[config.mk]
export PLATFORM = asap7
export DESIGN_NAME = uart_rx_deserializer
export DESIGN_NICKNAME = d
export VERILOG_FILES = /design/src/rtl/uart_pkg.sv /design/src/rtl/uart_bit_sync.sv /design/src/rtl/uart_rx_deserializer.sv
export SDC_FILE = /design/constraint.sdc
export NUM_CORES = 1
export LEC_CHECK = 0
export BUFFER_PORTS_ARGS = -buffer_cell BUFx2_ASAP7_75t_R
export CAP_MARGIN = 0
export CORE_MARGIN = 1
export CORE_UTILIZATION = 60
export CORNER = WC
export CTS_BUF_LIST = BUFx4_ASAP7_75t_R BUFx8_ASAP7_75t_R
export DETAILED_ROUTE_END_ITERATION = 8
export HOLD_SLACK_MARGIN = 10.0
export PLACE_DENSITY = 0.81
export SYNTH_ARGS = -nofsm -noshare
export SYNTH_HDL_FRONTEND = slang
export SYNTH_SLANG_ARGS = --single-unit
[constraint.sdc]
# times in ps, capacitances in fF
create_clock -name clk -period 450 [get_ports clk]
set_input_delay 67.5 -clock clk [delete_from_list [all_inputs] [get_ports clk]]
set_output_delay 67.5 -clock clk [all_outputs]
set_load 2 [all_outputs]
[src/rtl/uart_pkg.sv]
// Shared UART definitions: receive FSM state encoding, line idle level and parity helper.
package uart_pkg;

  typedef enum logic [2:0] {
    IDLE,
    START,
    DATA,
    PARITY,
    STOP,
    WAIT_IDLE
  } uart_rx_state_e;

  localparam logic UART_IDLE_LEVEL = 1'b1;

  // Returns the parity bit a correct frame carries for the given data word.
  function automatic logic uart_parity(input logic [31:0] data, input logic odd);
    return (^data) ^ odd;
  endfunction

endpackage

[src/rtl/uart_bit_sync.sv]
// Synchronizes rx_uart, flags synced falling edges and provides a 2-of-3 majority vote
// over the samples taken on the two previous oversample ticks plus the current one.
module uart_bit_sync
  import uart_pkg::*;
(
  input  logic clk,
  input  logic reset,
  input  logic clk_enable,
  input  logic rx_uart,
  output logic line_sync,
  output logic line_fell,
  output logic maj_bit
);

  logic [1:0] sync_q, sync_d;
  logic       prev_q, prev_d;
  logic [1:0] samp_q, samp_d;
  logic [2:0] window;

  always_comb begin
    sync_d = {sync_q[0], rx_uart};
    prev_d = sync_q[1];
    samp_d = samp_q;
    if (clk_enable) begin
      samp_d = {samp_q[0], sync_q[1]};
    end
  end

  always_ff @(posedge clk) begin
    if (reset) begin
      sync_q <= {2{UART_IDLE_LEVEL}};
      prev_q <= UART_IDLE_LEVEL;
      samp_q <= {2{UART_IDLE_LEVEL}};
    end else begin
      sync_q <= sync_d;
      prev_q <= prev_d;
      samp_q <= samp_d;
    end
  end

  // The live synced bit is the third sample, so the vote is ready on the deciding tick itself.
  assign window    = {samp_q, sync_q[1]};
  assign line_sync = sync_q[1];
  assign line_fell = prev_q & ~sync_q[1];
  assign maj_bit   = (window[0] & window[1]) | (window[0] & window[2]) | (window[1] & window[2]);

endmodule

[src/rtl/uart_rx_deserializer.sv]
// Oversampled UART receive engine: one data word plus error flag per frame, no backpressure.
//
//   state     | meaning
//   ----------+-----------------------------------------------------------
//   IDLE      | line idle, waiting for a synced high->low edge
//   START     | validating the start bit at tick MID+1
//   DATA      | one majority decision per bit period, LSB first
//   PARITY    | checking the parity bit against the received data
//   STOP      | sampling the stop bit and publishing the word
//   WAIT_IDLE | stop bit was low (break); wait for the line to return high
module uart_rx_deserializer
  import uart_pkg::*;
#(
  parameter int DATA_BITS  = 8,
  parameter int OVERSAMPLE = 16,
  parameter int PARITY_ODD = 0
) (
  input  logic                 clk,
  input  logic                 reset,
  input  logic                 clk_enable,
  input  logic                 parity_en,
  input  logic                 rx_uart,
  output logic [DATA_BITS-1:0] rx_data,
  output logic                 rx_data_valid,
  output logic                 rx_data_error,
  output logic                 rx_busy
);

  localparam int MID = OVERSAMPLE / 2;
  localparam int TW  = $clog2(OVERSAMPLE) + 1;
  localparam int BW  = $clog2(DATA_BITS) + 1;

  localparam logic [TW-1:0] TICK_START_DEC = TW'(MID + 1);
  localparam logic [TW-1:0] TICK_BIT_DEC   = TW'(OVERSAMPLE - 1);
  localparam logic [BW-1:0] BIT_LAST       = BW'(DATA_BITS - 1);

  logic line_sync;
  logic line_fell;
  logic maj_bit;

  uart_bit_sync u_bit_sync (
    .clk        (clk),
    .reset      (reset),
    .clk_enable (clk_enable),
    .rx_uart    (rx_uart),
    .line_sync  (line_sync),
    .line_fell  (line_fell),
    .maj_bit    (maj_bit)
  );

  uart_rx_state_e       state_q, state_d;
  logic [TW-1:0]        tick_q, tick_d;
  logic [BW-1:0]        bit_q, bit_d;
  logic [DATA_BITS-1:0] shift_q, shift_d;
  logic                 par_en_q, par_en_d;
  logic                 par_err_q, par_err_d;
  logic [DATA_BITS-1:0] data_q, data_d;
  logic                 valid_q, valid_d;
  logic                 error_q, error_d;
  logic                 busy_q, busy_d;

  always_comb begin
    state_d   = state_q;
    tick_d    = tick_q;
    bit_d     = bit_q;
    shift_d   = shift_q;
    par_en_d  = par_en_q;
    par_err_d = par_err_q;
    data_d    = data_q;
    valid_d   = 1'b0;
    error_d   = error_q;

    unique case (state_q)
      IDLE: begin
        if (line_fell) begin
          state_d   = START;
          tick_d    = '0;
          par_en_d  = parity_en;
          par_err_d = 1'b0;
        end
      end

      START: begin
        if (clk_enable) begin
          if (tick_q == TICK_START_DEC) begin
            if (!maj_bit) begin
              state_d = DATA;
              tick_d  = '0;
              bit_d   = '0;
            end else begin
              state_d = IDLE;
            end
          end else begin
            tick_d = tick_q + TW'(1);
          end
        end
      end

      DATA: begin
        if (clk_enable) begin
          if (tick_q == TICK_BIT_DEC) begin
            tick_d  = '0;
            shift_d = {maj_bit, shift_q[DATA_BITS-1:1]};
            bit_d   = bit_q + BW'(1);
            if (bit_q == BIT_LAST) begin
              state_d = par_en_q ? PARITY : STOP;
            end
          end else begin
            tick_d = tick_q + TW'(1);
          end
        end
      end

      PARITY: begin
        if (clk_enable) begin
          if (tick_q == TICK_BIT_DEC) begin
            tick_d    = '0;
            par_err_d = uart_parity(32'(shift_q), PARITY_ODD != 0) != maj_bit;
            state_d   = STOP;
          end else begin
            tick_d = tick_q + TW'(1);
          end
        end
      end

      STOP: begin
        if (clk_enable) begin
          if (tick_q == TICK_BIT_DEC) begin
            tick_d  = '0;
            data_d  = shift_q;
            error_d = par_err_q | ~maj_bit;
            valid_d = 1'b1;
            state_d = maj_bit ? IDLE : WAIT_IDLE;
          end else begin
            tick_d = tick_q + TW'(1);
          end
        end
      end

      WAIT_IDLE: begin
        // A low stop bit may be a break; never re-arm until the line is released.
        if (line_sync == UART_IDLE_LEVEL) begin
          state_d = IDLE;
        end
      end

      default: state_d = IDLE;
    endcase

    busy_d = (state_d != IDLE);
  end

  always_ff @(posedge clk) begin
    if (reset) begin
      state_q   <= IDLE;
      tick_q    <= '0;
      bit_q     <= '0;
      shift_q   <= '0;
      par_en_q  <= 1'b0;
      par_err_q <= 1'b0;
      data_q    <= '0;
      valid_q   <= 1'b0;
      error_q   <= 1'b0;
      busy_q    <= 1'b0;
    end else begin
      state_q   <= state_d;
      tick_q    <= tick_d;
      bit_q     <= bit_d;
      shift_q   <= shift_d;
      par_en_q  <= par_en_d;
      par_err_q <= par_err_d;
      data_q    <= data_d;
      valid_q   <= valid_d;
      error_q   <= error_d;
      busy_q    <= busy_d;
    end
  end

  assign rx_data       = data_q;
  assign rx_data_valid = valid_q;
  assign rx_data_error = error_q;
  assign rx_busy       = busy_q;

endmodule

==> results.sh, run 1 <==
export IMPL_outcome="completed"
export IMPL_grt_pass1_wl_um=772
export IMPL_area_growth_pct=6.37
export IMPL_setup_tns_ps=0
export IMPL_worst_pin_slew_ps=110
export IMPL_skew_ps=5.12
export IMPL_yosysTopAreaCellShare_pct=37.2
export IMPL_insertion_delay_ps=81
export IMPL_crit_path_frequent_cell="AND5x1"
export IMPL_coreArea_um2=47.0
export IMPL_grt_max_degree=20
export IMPL_cap_violations=0
export IMPL_boundaryPins=16
export IMPL_ys_flop_type="DFFHQNx1"
export IMPL_drt_first_pass_iters=4
export IMPL_root_buffer="BUFx4"
export IMPL_io_buffers=15
export IMPL_slew_headroom_pct=65.6
export IMPL_vias=1970
export IMPL_crit_path_top_delay_cell="DFFHQNx1"
export IMPL_grt_usage_pct=7.59
export IMPL_fin_crit_ps=427
export IMPL_clk_path_buf_depth=2
export IMPL_cts_sink_count=38
export IMPL_utilization_pct=67.3
export IMPL_path_buf_inv=1
export IMPL_cts_setup_buffers=0
export IMPL_dpl_instance_area_um2=30.9
export IMPL_floorplan_initialDensity_pct=63.3
export IMPL_worst_ep_required_time_ps=511
export IMPL_fp_row_count=25
export IMPL_finalWirelength_um=453
export IMPL_ant_nets=0
export IMPL_slew_violations=0
export IMPL_wire_per_inst_um=1.52
export IMPL_start_kind="register"
export IMPL_drc=0
export IMPL_ys_seq_area_share_pct=37.2
export IMPL_groute_layer_m4_usage_pct=2.60
export IMPL_fin_ws_ps=22.8
export IMPL_first_iter_violations=36
export IMPL_dieArea_um2=81.8
export IMPL_grt_pass1_vias=1766
export IMPL_yosysWarnings=1
export IMPL_power_density_nw_per_um2=4310
export IMPL_rsz0062_at_grt="no"
export IMPL_grt_overflow=0
export IMPL_ctsResizeCount=0
export IMPL_grt_use_m2_pct=18.5
export IMPL_pre_cts_ws_ps=27.1
export IMPL_clk_transition_reported_paths_ps=37
export IMPL_synthCells=243
export IMPL_cpPeakStageDelay_ps=115
export IMPL_crit_type="register to register"
export IMPL_p_leak_nw=426
export IMPL_regArea_um2=11.1
export IMPL_chipWidth_um=9.04
export IMPL_fmax_mhz=2340
export IMPL_ys_ff_latch=38
export IMPL_numCtsBuffers=5
export IMPL_routed_via_density=6.59
export IMPL_hp_class="input port to register"
export IMPL_whs_ps=16.9
export IMPL_die_h_um=9.04
export IMPL_ctsHoldBuffers=0
export IMPL_cp_top_family="simple AND/OR/NAND/NOR gates"
export IMPL_hpwl_um=342
export IMPL_hold_viol=0
export IMPL_critPathMaxFanout=4
export IMPL_postSynthAreaPerCell_um2=0.122
export IMPL_synth_nets=248
export IMPL_cts_tree="done"
export IMPL_layout_commonest_cell="DFFHQNx1"
export IMPL_mostFrequentLayoutCells="DFFHQNx1 (38), INVx1 (34), BUFx2 (28)"
export IMPL_cp_cell_sequence="INVx2, AND5x1, AND4x1, OA21x2, AND5x1, AO221x1"
export IMPL_ys_types=30
export IMPL_ir_worst_vdd_uv=1190
export IMPL_m3_usage_pct=13.9
export IMPL_grt_busiest_layer="M2"
export IMPL_nFillCells=271
export IMPL_nets=253
export IMPL_finalSetupViolCount=0
export IMPL_htreeDepth=2
export IMPL_end_kind="register"
export IMPL_synth_largest_area_cell="DFFHQNx1"
export IMPL_multi_input_area_um2=14.6
export IMPL_antennaDiodeCount=0
export IMPL_netlist_area_um2=29.8
export IMPL_period_share_pct=94.9
export IMPL_gp_congestion=0.501
export IMPL_cp_arrival_ps=488
export IMPL_design_area_um2=31.7
export IMPL_drive_gt1_share_pct=36.9
export IMPL_async_reset_ff_share_pct=0
export IMPL_synth_area_leaders="DFFHQNx1 (37%), OA211x2 (9.0%), AO21x1 (7.6%), BUFx2 (6.4%), INVx1 (5.0%)"
## layer usage
metal / wire [um] / share of wire [%]
M7: 0 / 0
M6: 0 / 0
M5: 8 / 1.8
M4: 36 / 7.9
M3: 206 / 45
M2: 201 / 44
## Yosys cell counts (3+ instances only)
cell and n:
AND2x2 8, NOR2x1 3, AND4x1 6, AO21x1 26, XNOR2x2 8, OR2x2 5, BUFx3 3, OA211x2 23
BUFx2 26, OR3x1 5, NAND2x1 15, INVx1 34, AND3x1 8, AOI21x1 7, OA21x2 5, DFFHQNx1 38
AND5x1 3
## cell families (layout without fill, tap and decap cells)
logic type,after synthesis,count (layout),synth area share (%)
and+or+nand+nor,58,58,18.6
AOI/OAI and AO/OA,71,71,25.8
xor gates and xnor gates,8,8,4.31
DFF,38,38,37.2
buffers and inverters,67,73,13.6
adders and majority gates,1,1,0.441
## through the flow
step / power, W / instances
global placement: 0.0000934 / 291
floorplan: 0.0000916 / 243
detailed placement: 0.0000934 / 291
CTS: 0.000137 / 299
global route: 0.000140 / 299
finish: 0.000136 / 299
## layout make-up
type,count,area share [%]
repair buffers,29,6.73
multi-input cells,138,46.2
clock inverters,3,0.783
inverters,36,5.07
flip-flops and latches,38,35.0
well taps,50,4.61
clock buffers,5,1.61
## sequential cells by signal, indices dropped and copies added, names as in the netlist, 2 cells and up
register	count
tick_q	5
state_q	3
u_bit_sync.sync_q	2
shift_q	8
rx_data	8
bit_q	4
u_bit_sync.samp_q	2
## worst paths after layout
kind                                                       from  slack (ps)                               to  depth (start not counted)
worst max-delay path                     tick_q[0]$_SDFFE_PP0P_          23            bit_q[2]$_SDFFE_PP0P_                          6
worst min-delay path                                    rx_uart          17  u_bit_sync.sync_q[0]$_SDFF_PP1_                          2
worst max register to register           tick_q[0]$_SDFFE_PP0P_          23            bit_q[2]$_SDFFE_PP0P_                          6
worst min register to register  u_bit_sync.sync_q[0]$_SDFF_PP1_          65  u_bit_sync.sync_q[1]$_SDFF_PP1_                          1
## power breakdown
part | switching [W] | internal (W)
sequential | 0.000000731 | 0.0000794
clock | 0.0000279 | 0.0000183
combinational | 0.00000555 | 0.00000409
total | 0.0000342 | 0.000102
No activity file was read; power rests on OpenSTA's default activity.
==> run 2, diff against run 1 <==
--- a/config.mk
+++ b/config.mk
@@ -8,12 +8,11 @@
 export BUFFER_PORTS_ARGS = -buffer_cell BUFx2_ASAP7_75t_R
 export CAP_MARGIN = 0
 export CORE_MARGIN = 1
-export CORE_UTILIZATION = 60
+export CORE_UTILIZATION = 30
 export CORNER = WC
 export CTS_BUF_LIST = BUFx4_ASAP7_75t_R BUFx8_ASAP7_75t_R
 export DETAILED_ROUTE_END_ITERATION = 8
 export HOLD_SLACK_MARGIN = 10.0
-export PLACE_DENSITY = 0.81
 export SYNTH_ARGS = -nofsm -noshare
 export SYNTH_HDL_FRONTEND = slang
 export SYNTH_SLANG_ARGS = --single-unit
==> run 2 against run 1 <==
Net effect: cell count grew 7.7%; register-to-register slack got worse by 11 ps; maximum frequency is 2.6% lower; non-clock buffer count rose by 1; via count down 1.3%; count of clock-buffer cells in the layout did not move; die area grew 75%.
==> results.sh, run 2 (synthesis gave the netlist of run 1 again) <==
export IMPL_grt_use_m2_pct=10.3
export IMPL_area_growth_pct=8.77
export IMPL_cts_sink_count=38
export IMPL_floorplan_initialDensity_pct=31.0
export IMPL_root_buffer="BUFx4"
export IMPL_boundaryPins=16
export IMPL_grt_overflow=0
export IMPL_clk_transition_reported_paths_ps=37
export IMPL_fin_crit_ps=439
export IMPL_cp_arrival_ps=501
export IMPL_fp_row_count=36
export IMPL_finalWirelength_um=493
export IMPL_p_leak_nw=426
export IMPL_slew_headroom_pct=69.0
export IMPL_grt_pass1_wl_um=816
export IMPL_numCtsBuffers=5
export IMPL_clk_path_buf_depth=2
export IMPL_crit_start="tick_q[2]$_SDFFE_PP0P_"
export IMPL_period_share_pct=97.5
export IMPL_gp_congestion=0.493
export IMPL_ctsResizeCount=0
export IMPL_r2r_start="tick_q[2]$_SDFFE_PP0P_"
export IMPL_endpoint="bit_q[2]$_SDFFE_PP0P_"
export IMPL_wire_per_inst_um=1.53
export IMPL_utilization_pct=33.7
export IMPL_grt_max_degree=19
export IMPL_die_h_um=12.0
export IMPL_drc=0
export IMPL_r2r_slack_ps=11
export IMPL_fmax_mhz=2280
export IMPL_layout_commonest_cell="DFFHQNx1"
export IMPL_ant_nets=0
export IMPL_crit_type="register to register"
export IMPL_io_buffers=15
export IMPL_worst_pin_slew_ps=99.2
export IMPL_ir_worst_vdd_uv=1510
export IMPL_nFillCells=460
export IMPL_insertion_delay_ps=82
export IMPL_first_iter_violations=96
export IMPL_groute_layer_m4_usage_pct=1.78
export IMPL_chipWidth_um=12.0
export IMPL_power_density_nw_per_um2=4250
export IMPL_hp_class="input port to register"
export IMPL_coreArea_um2=96.1
export IMPL_start_kind="register"
export IMPL_skew_ps=5.45
export IMPL_worst_ep_required_time_ps=512
export IMPL_mostFrequentLayoutCells="DFFHQNx1 (38), INVx1 (34), BUFx2 (30)"
export IMPL_finalSetupViolCount=0
export IMPL_rr_worst_depth=6
export IMPL_critPathMaxFanout=4
export IMPL_drt_first_pass_iters=2
export IMPL_grt_usage_pct=4.45
export IMPL_routed_via_density=6.04
export IMPL_slew_violations=0
export IMPL_grt_pass1_vias=1829
export IMPL_rsz0062_at_grt="no"
export IMPL_m3_usage_pct=8.58
export IMPL_setup_tns_ps=0
export IMPL_hpwl_um=359
export IMPL_hold_viol=0
export IMPL_outcome="completed"
export IMPL_end_kind="register"
export IMPL_nets=254
export IMPL_drive_gt1_share_pct=37.6
export IMPL_cts_tree="done"
export IMPL_vias=1944
export IMPL_htreeDepth=2
export IMPL_grt_busiest_layer="M2"
export IMPL_dieArea_um2=143
export IMPL_cts_setup_buffers=0
export IMPL_ctsHoldBuffers=0
export IMPL_r2r_end="bit_q[2]$_SDFFE_PP0P_"
export IMPL_antennaDiodeCount=0
export IMPL_cap_violations=0
[run 2: report_power, final]
| group | switching (W) | internal [W] |
|---|---|---|
| Combinational | 0.00000564 | 0.00000418 |
| Sequential | 0.000000752 | 0.0000794 |
| Clock | 0.0000289 | 0.0000184 |
[run 2: stage by stage]
step / power (W) / cells / instance area (um2) / setup WS [ps] / hold WS [ps]
after floorplan: 0.0000916 / 243 / 29.8 / 19.2 / 67.4
after global placement: 0.0000936 / 314 / 31.6 / 14.7 / 68.4
after detailed placement: 0.0000936 / 314 / 31.6 / 5.18 / 68.6
after global routing: 0.000141 / 322 / 32.4 / 6.34 / 13.6
after CTS: 0.000139 / 322 / 32.4 / 0.416 / 16.7
final: 0.000138 / 322 / 32.4 / 11.3 / 17.2
[run 2: metal layers]
layer | vias up | share of wire [%] | routed length [um]
M1 | 822 | - | -
M2 | 1030 | 41 | 203
M3 | 84 | 48 | 237
M4 | 8 | 9.3 | 46
M5 | 0 | 1.2 | 6
M6 | 0 | 0 | 0
M7 | - | 0 | 0
[run 2: worst min-delay path by stage]
stage	from	endpoint	slack (ps)	cells after the start
6_report	rx_uart	u_bit_sync.sync_q[0]$_SDFF_PP1_	17	2
5_1_grt	rx_uart	u_bit_sync.sync_q[0]$_SDFF_PP1_	14	2
4_1_cts	rx_uart	u_bit_sync.sync_q[0]$_SDFF_PP1_	17	2
3_5_place_dp	u_bit_sync.sync_q[0]$_SDFF_PP1_	u_bit_sync.sync_q[1]$_SDFF_PP1_	69	1
3_3_place_gp	u_bit_sync.sync_q[0]$_SDFF_PP1_	u_bit_sync.sync_q[1]$_SDFF_PP1_	68	1
2_1_floorplan	u_bit_sync.sync_q[0]$_SDFF_PP1_	u_bit_sync.sync_q[1]$_SDFF_PP1_	67	1
[run 2: area by class of cell]
class	instances	area (um2)	area share [%]
sequential	38	11.1	34.2
inverter	36	1.60	4.95
timing repair buffer	30	2.19	6.76
tap	72	2.10	6.49
multi-input combinational	138	14.6	45.2
clock buffer	5	0.510	1.58
clock inverter	3	0.248	0.766
[run 2: worst max-delay path, stage by stage, from the launching register on]
cell and delay [ps]:
DFFHQNx1 101, BUFx2 44, AND5x1 78, AND4x1 61, OA21x2 42, AND5x1 62
AO221x1 31
==> run 3, diff against run 2 <==
--- a/config.mk
+++ b/config.mk
@@ -5,6 +5,7 @@
 export SDC_FILE = /design/constraint.sdc
 export NUM_CORES = 1
 export LEC_CHECK = 0
+export ABC_AREA = 1
 export BUFFER_PORTS_ARGS = -buffer_cell BUFx2_ASAP7_75t_R
 export CAP_MARGIN = 0
 export CORE_MARGIN = 1
@@ -13,6 +14,7 @@
 export CTS_BUF_LIST = BUFx4_ASAP7_75t_R BUFx8_ASAP7_75t_R
 export DETAILED_ROUTE_END_ITERATION = 8
 export HOLD_SLACK_MARGIN = 10.0
+export PLACE_DENSITY = 0.48
 export SYNTH_ARGS = -nofsm -noshare
 export SYNTH_HDL_FRONTEND = slang
 export SYNTH_SLANG_ARGS = --single-unit
==> constraint.sdc (replaced) <==
# times in ps, capacitances in fF
create_clock -name clk -period 570 [get_ports clk]
set_input_delay 85.5 -clock clk [delete_from_list [all_inputs] [get_ports clk]]
set_output_delay 85.5 -clock clk [all_outputs]
set_load 2 [all_outputs]
==> run 3 against run 2 <==
Net effect: worst hold slack better by 19 ps; core utilization is 0.74 points higher; critical path type unchanged; routed wire length rose by 9.5%; cell area increased by 7.3%; clock power is 16% lower; cell count is 5.3% higher; largest cell class unchanged; sequential cell count stayed put; sequential share of layout area down 2.3 points.
==> results.sh, run 3 <==
export IMPL_outcome="completed"
export IMPL_worst_pin_slew_ps=137
export IMPL_first_iter_violations=19
export IMPL_ctsHoldBuffers=0
export IMPL_power_density_nw_per_um2=3330
export IMPL_fp_row_count=37
export IMPL_groute_layer_m4_usage_pct=1.68
export IMPL_antennaDiodeCount=0
export IMPL_rsz0062_at_grt="no"
export IMPL_synth_common_cells="INVx1 (41), DFFHQNx1 (38), OA21x2 (38)"
export IMPL_ir_worst_vdd_uv=941
export IMPL_ys_types=30
export IMPL_wire_per_inst_um=1.59
export IMPL_gp_congestion=0.536
export IMPL_worst_ep_required_time_ps=633
export IMPL_clk_path_buf_depth=2
export IMPL_p_leak_nw=459
export IMPL_yosysWarnings=1
export IMPL_dpl_instance_area_um2=33.9
export IMPL_grt_overflow=0
export IMPL_routed_via_density=5.75
export IMPL_critPathMaxFanout=10
export IMPL_ys_ff_latch=38
export IMPL_yosysMostFrequentCell="INVx1"
export IMPL_floorplan_initialDensity_pct=30.8
export IMPL_placed_cells=331
export IMPL_fmax_mhz=2300
export IMPL_ys_flop_type="DFFHQNx1"
export IMPL_finalSetupViolCount=0
export IMPL_ys_seq_area_share_pct=35.7
export IMPL_nets=269
export IMPL_cp_arrival_ps=498
export IMPL_chipWidth_um=12.2
export IMPL_cts_sink_count=38
export IMPL_cts_tree="done"
export IMPL_die_h_um=12.2
export IMPL_crit_type="register to register"
export IMPL_drc=0
export IMPL_hp_class="input port to register"
export IMPL_m3_usage_pct=8.50
export IMPL_synth_nets=251
export IMPL_yosysTopAreaCellShare_pct=35.7
export IMPL_skew_ps=5.36
export IMPL_boundaryPins=16
export IMPL_end_kind="register"
export IMPL_slew_violations=0
export IMPL_cts_setup_buffers=0
export IMPL_async_reset_ff_share_pct=0
export IMPL_fin_cells=339
export IMPL_drive_gt1_share_pct=36.6
export IMPL_period_share_pct=76.2
export IMPL_finalWirelength_um=540
export IMPL_numCtsBuffers=5
export IMPL_grt_use_m2_pct=11.6
export IMPL_setup_tns_ps=0
export IMPL_hpwl_um=404
export IMPL_synthCells=246
export IMPL_drt_first_pass_iters=3
export IMPL_layout_commonest_cell="INVx1"
export IMPL_synth_largest_area_cell="DFFHQNx1"
export IMPL_start_kind="register"
export IMPL_postSynthAreaPerCell_um2=0.126
export IMPL_dieArea_um2=148
export IMPL_insertion_delay_ps=81
export IMPL_grt_max_degree=15
export IMPL_root_buffer="BUFx4"
export IMPL_grt_busiest_layer="M2"
export IMPL_grt_pass1_wl_um=895
export IMPL_grt_pass1_vias=1872
export IMPL_area_growth_pct=11.9
export IMPL_hold_viol=0
export IMPL_fin_crit_ps=434
export IMPL_synth_area_leaders="DFFHQNx1 (36%), OA21x2 (12%), AOI21x1 (6.4%), INVx1 (5.8%), NAND2x1 (4.5%)"
export IMPL_design_area_um2=34.7
export IMPL_vias=1949
export IMPL_mostFrequentLayoutCells="INVx1 (41), OA21x2 (38), DFFHQNx1 (38)"
export IMPL_ant_nets=0
export IMPL_coreArea_um2=101
export IMPL_io_buffers=15
export IMPL_clk_transition_reported_paths_ps=35
export IMPL_ctsResizeCount=0
export IMPL_slew_headroom_pct=57.3
export IMPL_grt_usage_pct=4.69
export IMPL_htreeDepth=2
export IMPL_cap_violations=0
export IMPL_netlist_area_um2=31.0
run 3: changes by cell type in the layout (fill, tap and decap cells not counted), sizes merged, moves of 10 or more:
cell	change
NOR2	+14
OA21	+33
BUF	-11
OA211	-23
AO21	-11
AOI21	+10
run 3: metrics by stage:
step	total power, W	hold WS, ps	util, %	setup WS (ps)
floorplan	0.0000771	67.4	-	174
global placement	0.0000787	69.2	33.6	139
detailed placement	0.0000787	68.6	33.6	129
CTS	0.000117	35.3	34.4	129
global route	0.000119	32.0	34.4	109
finish	0.000116	36.7	34.4	136
run 3: final timing paths:
check	from	end	slack (ps)	cells past startpoint
worst max-delay path	tick_q[0]$_SDFFE_PP0P_	rx_data[5]$_SDFFE_PP0P_	136	6
worst min-delay path	rx_uart	u_bit_sync.sync_q[0]$_SDFF_PP1_	37	2
worst max register to register	tick_q[0]$_SDFFE_PP0P_	rx_data[5]$_SDFFE_PP0P_	136	6
worst min register to register	u_bit_sync.sync_q[0]$_SDFF_PP1_	u_bit_sync.sync_q[1]$_SDFF_PP1_	69	1
run 3: where the power goes:
group,internal (W),total [W],switching [W]
Combinational,0.00000446,0.0000118,0.00000700
Clock,0.0000181,0.0000397,0.0000216
Sequential,0.0000630,0.0000642,0.00000107
run 3: cell type report:
class	count	area [um2]
Clock buffer	6	0.685
Tap cell	74	2.16
Sequential cell	38	11.1
Timing Repair Buffer	18	1.31
Multi-Input combinational cell	156	17.3
Clock inverter	2	0.146
Inverter	45	2.04
Fill cell	499	66.1
run 3: layer usage:
layer,wire (um),vias up
M3,243,53
M1,-,824
M6,0,0
M5,11,0
M2,258,1060
M4,26,12
M7,0,-
run 3: cells by family after synthesis:
group	count (synthesis)	synth area share (%)
AOI/OAI and AO/OA	78	26.3
buffers and inverters	52	8.50
xor gates and xnor gates	10	5.17
and+or+nand+nor	67	23.9
adders and majority gates	1	0.423
DFF	38	35.7
run 3: critical path, stage by stage, from the launching register on:
cell,delay (ps)
DFFHQNx1,118
NOR2x2,50
NAND3x2,44
NOR2x2,36
AND3x1,66
INVx2,55
OA21x2,45
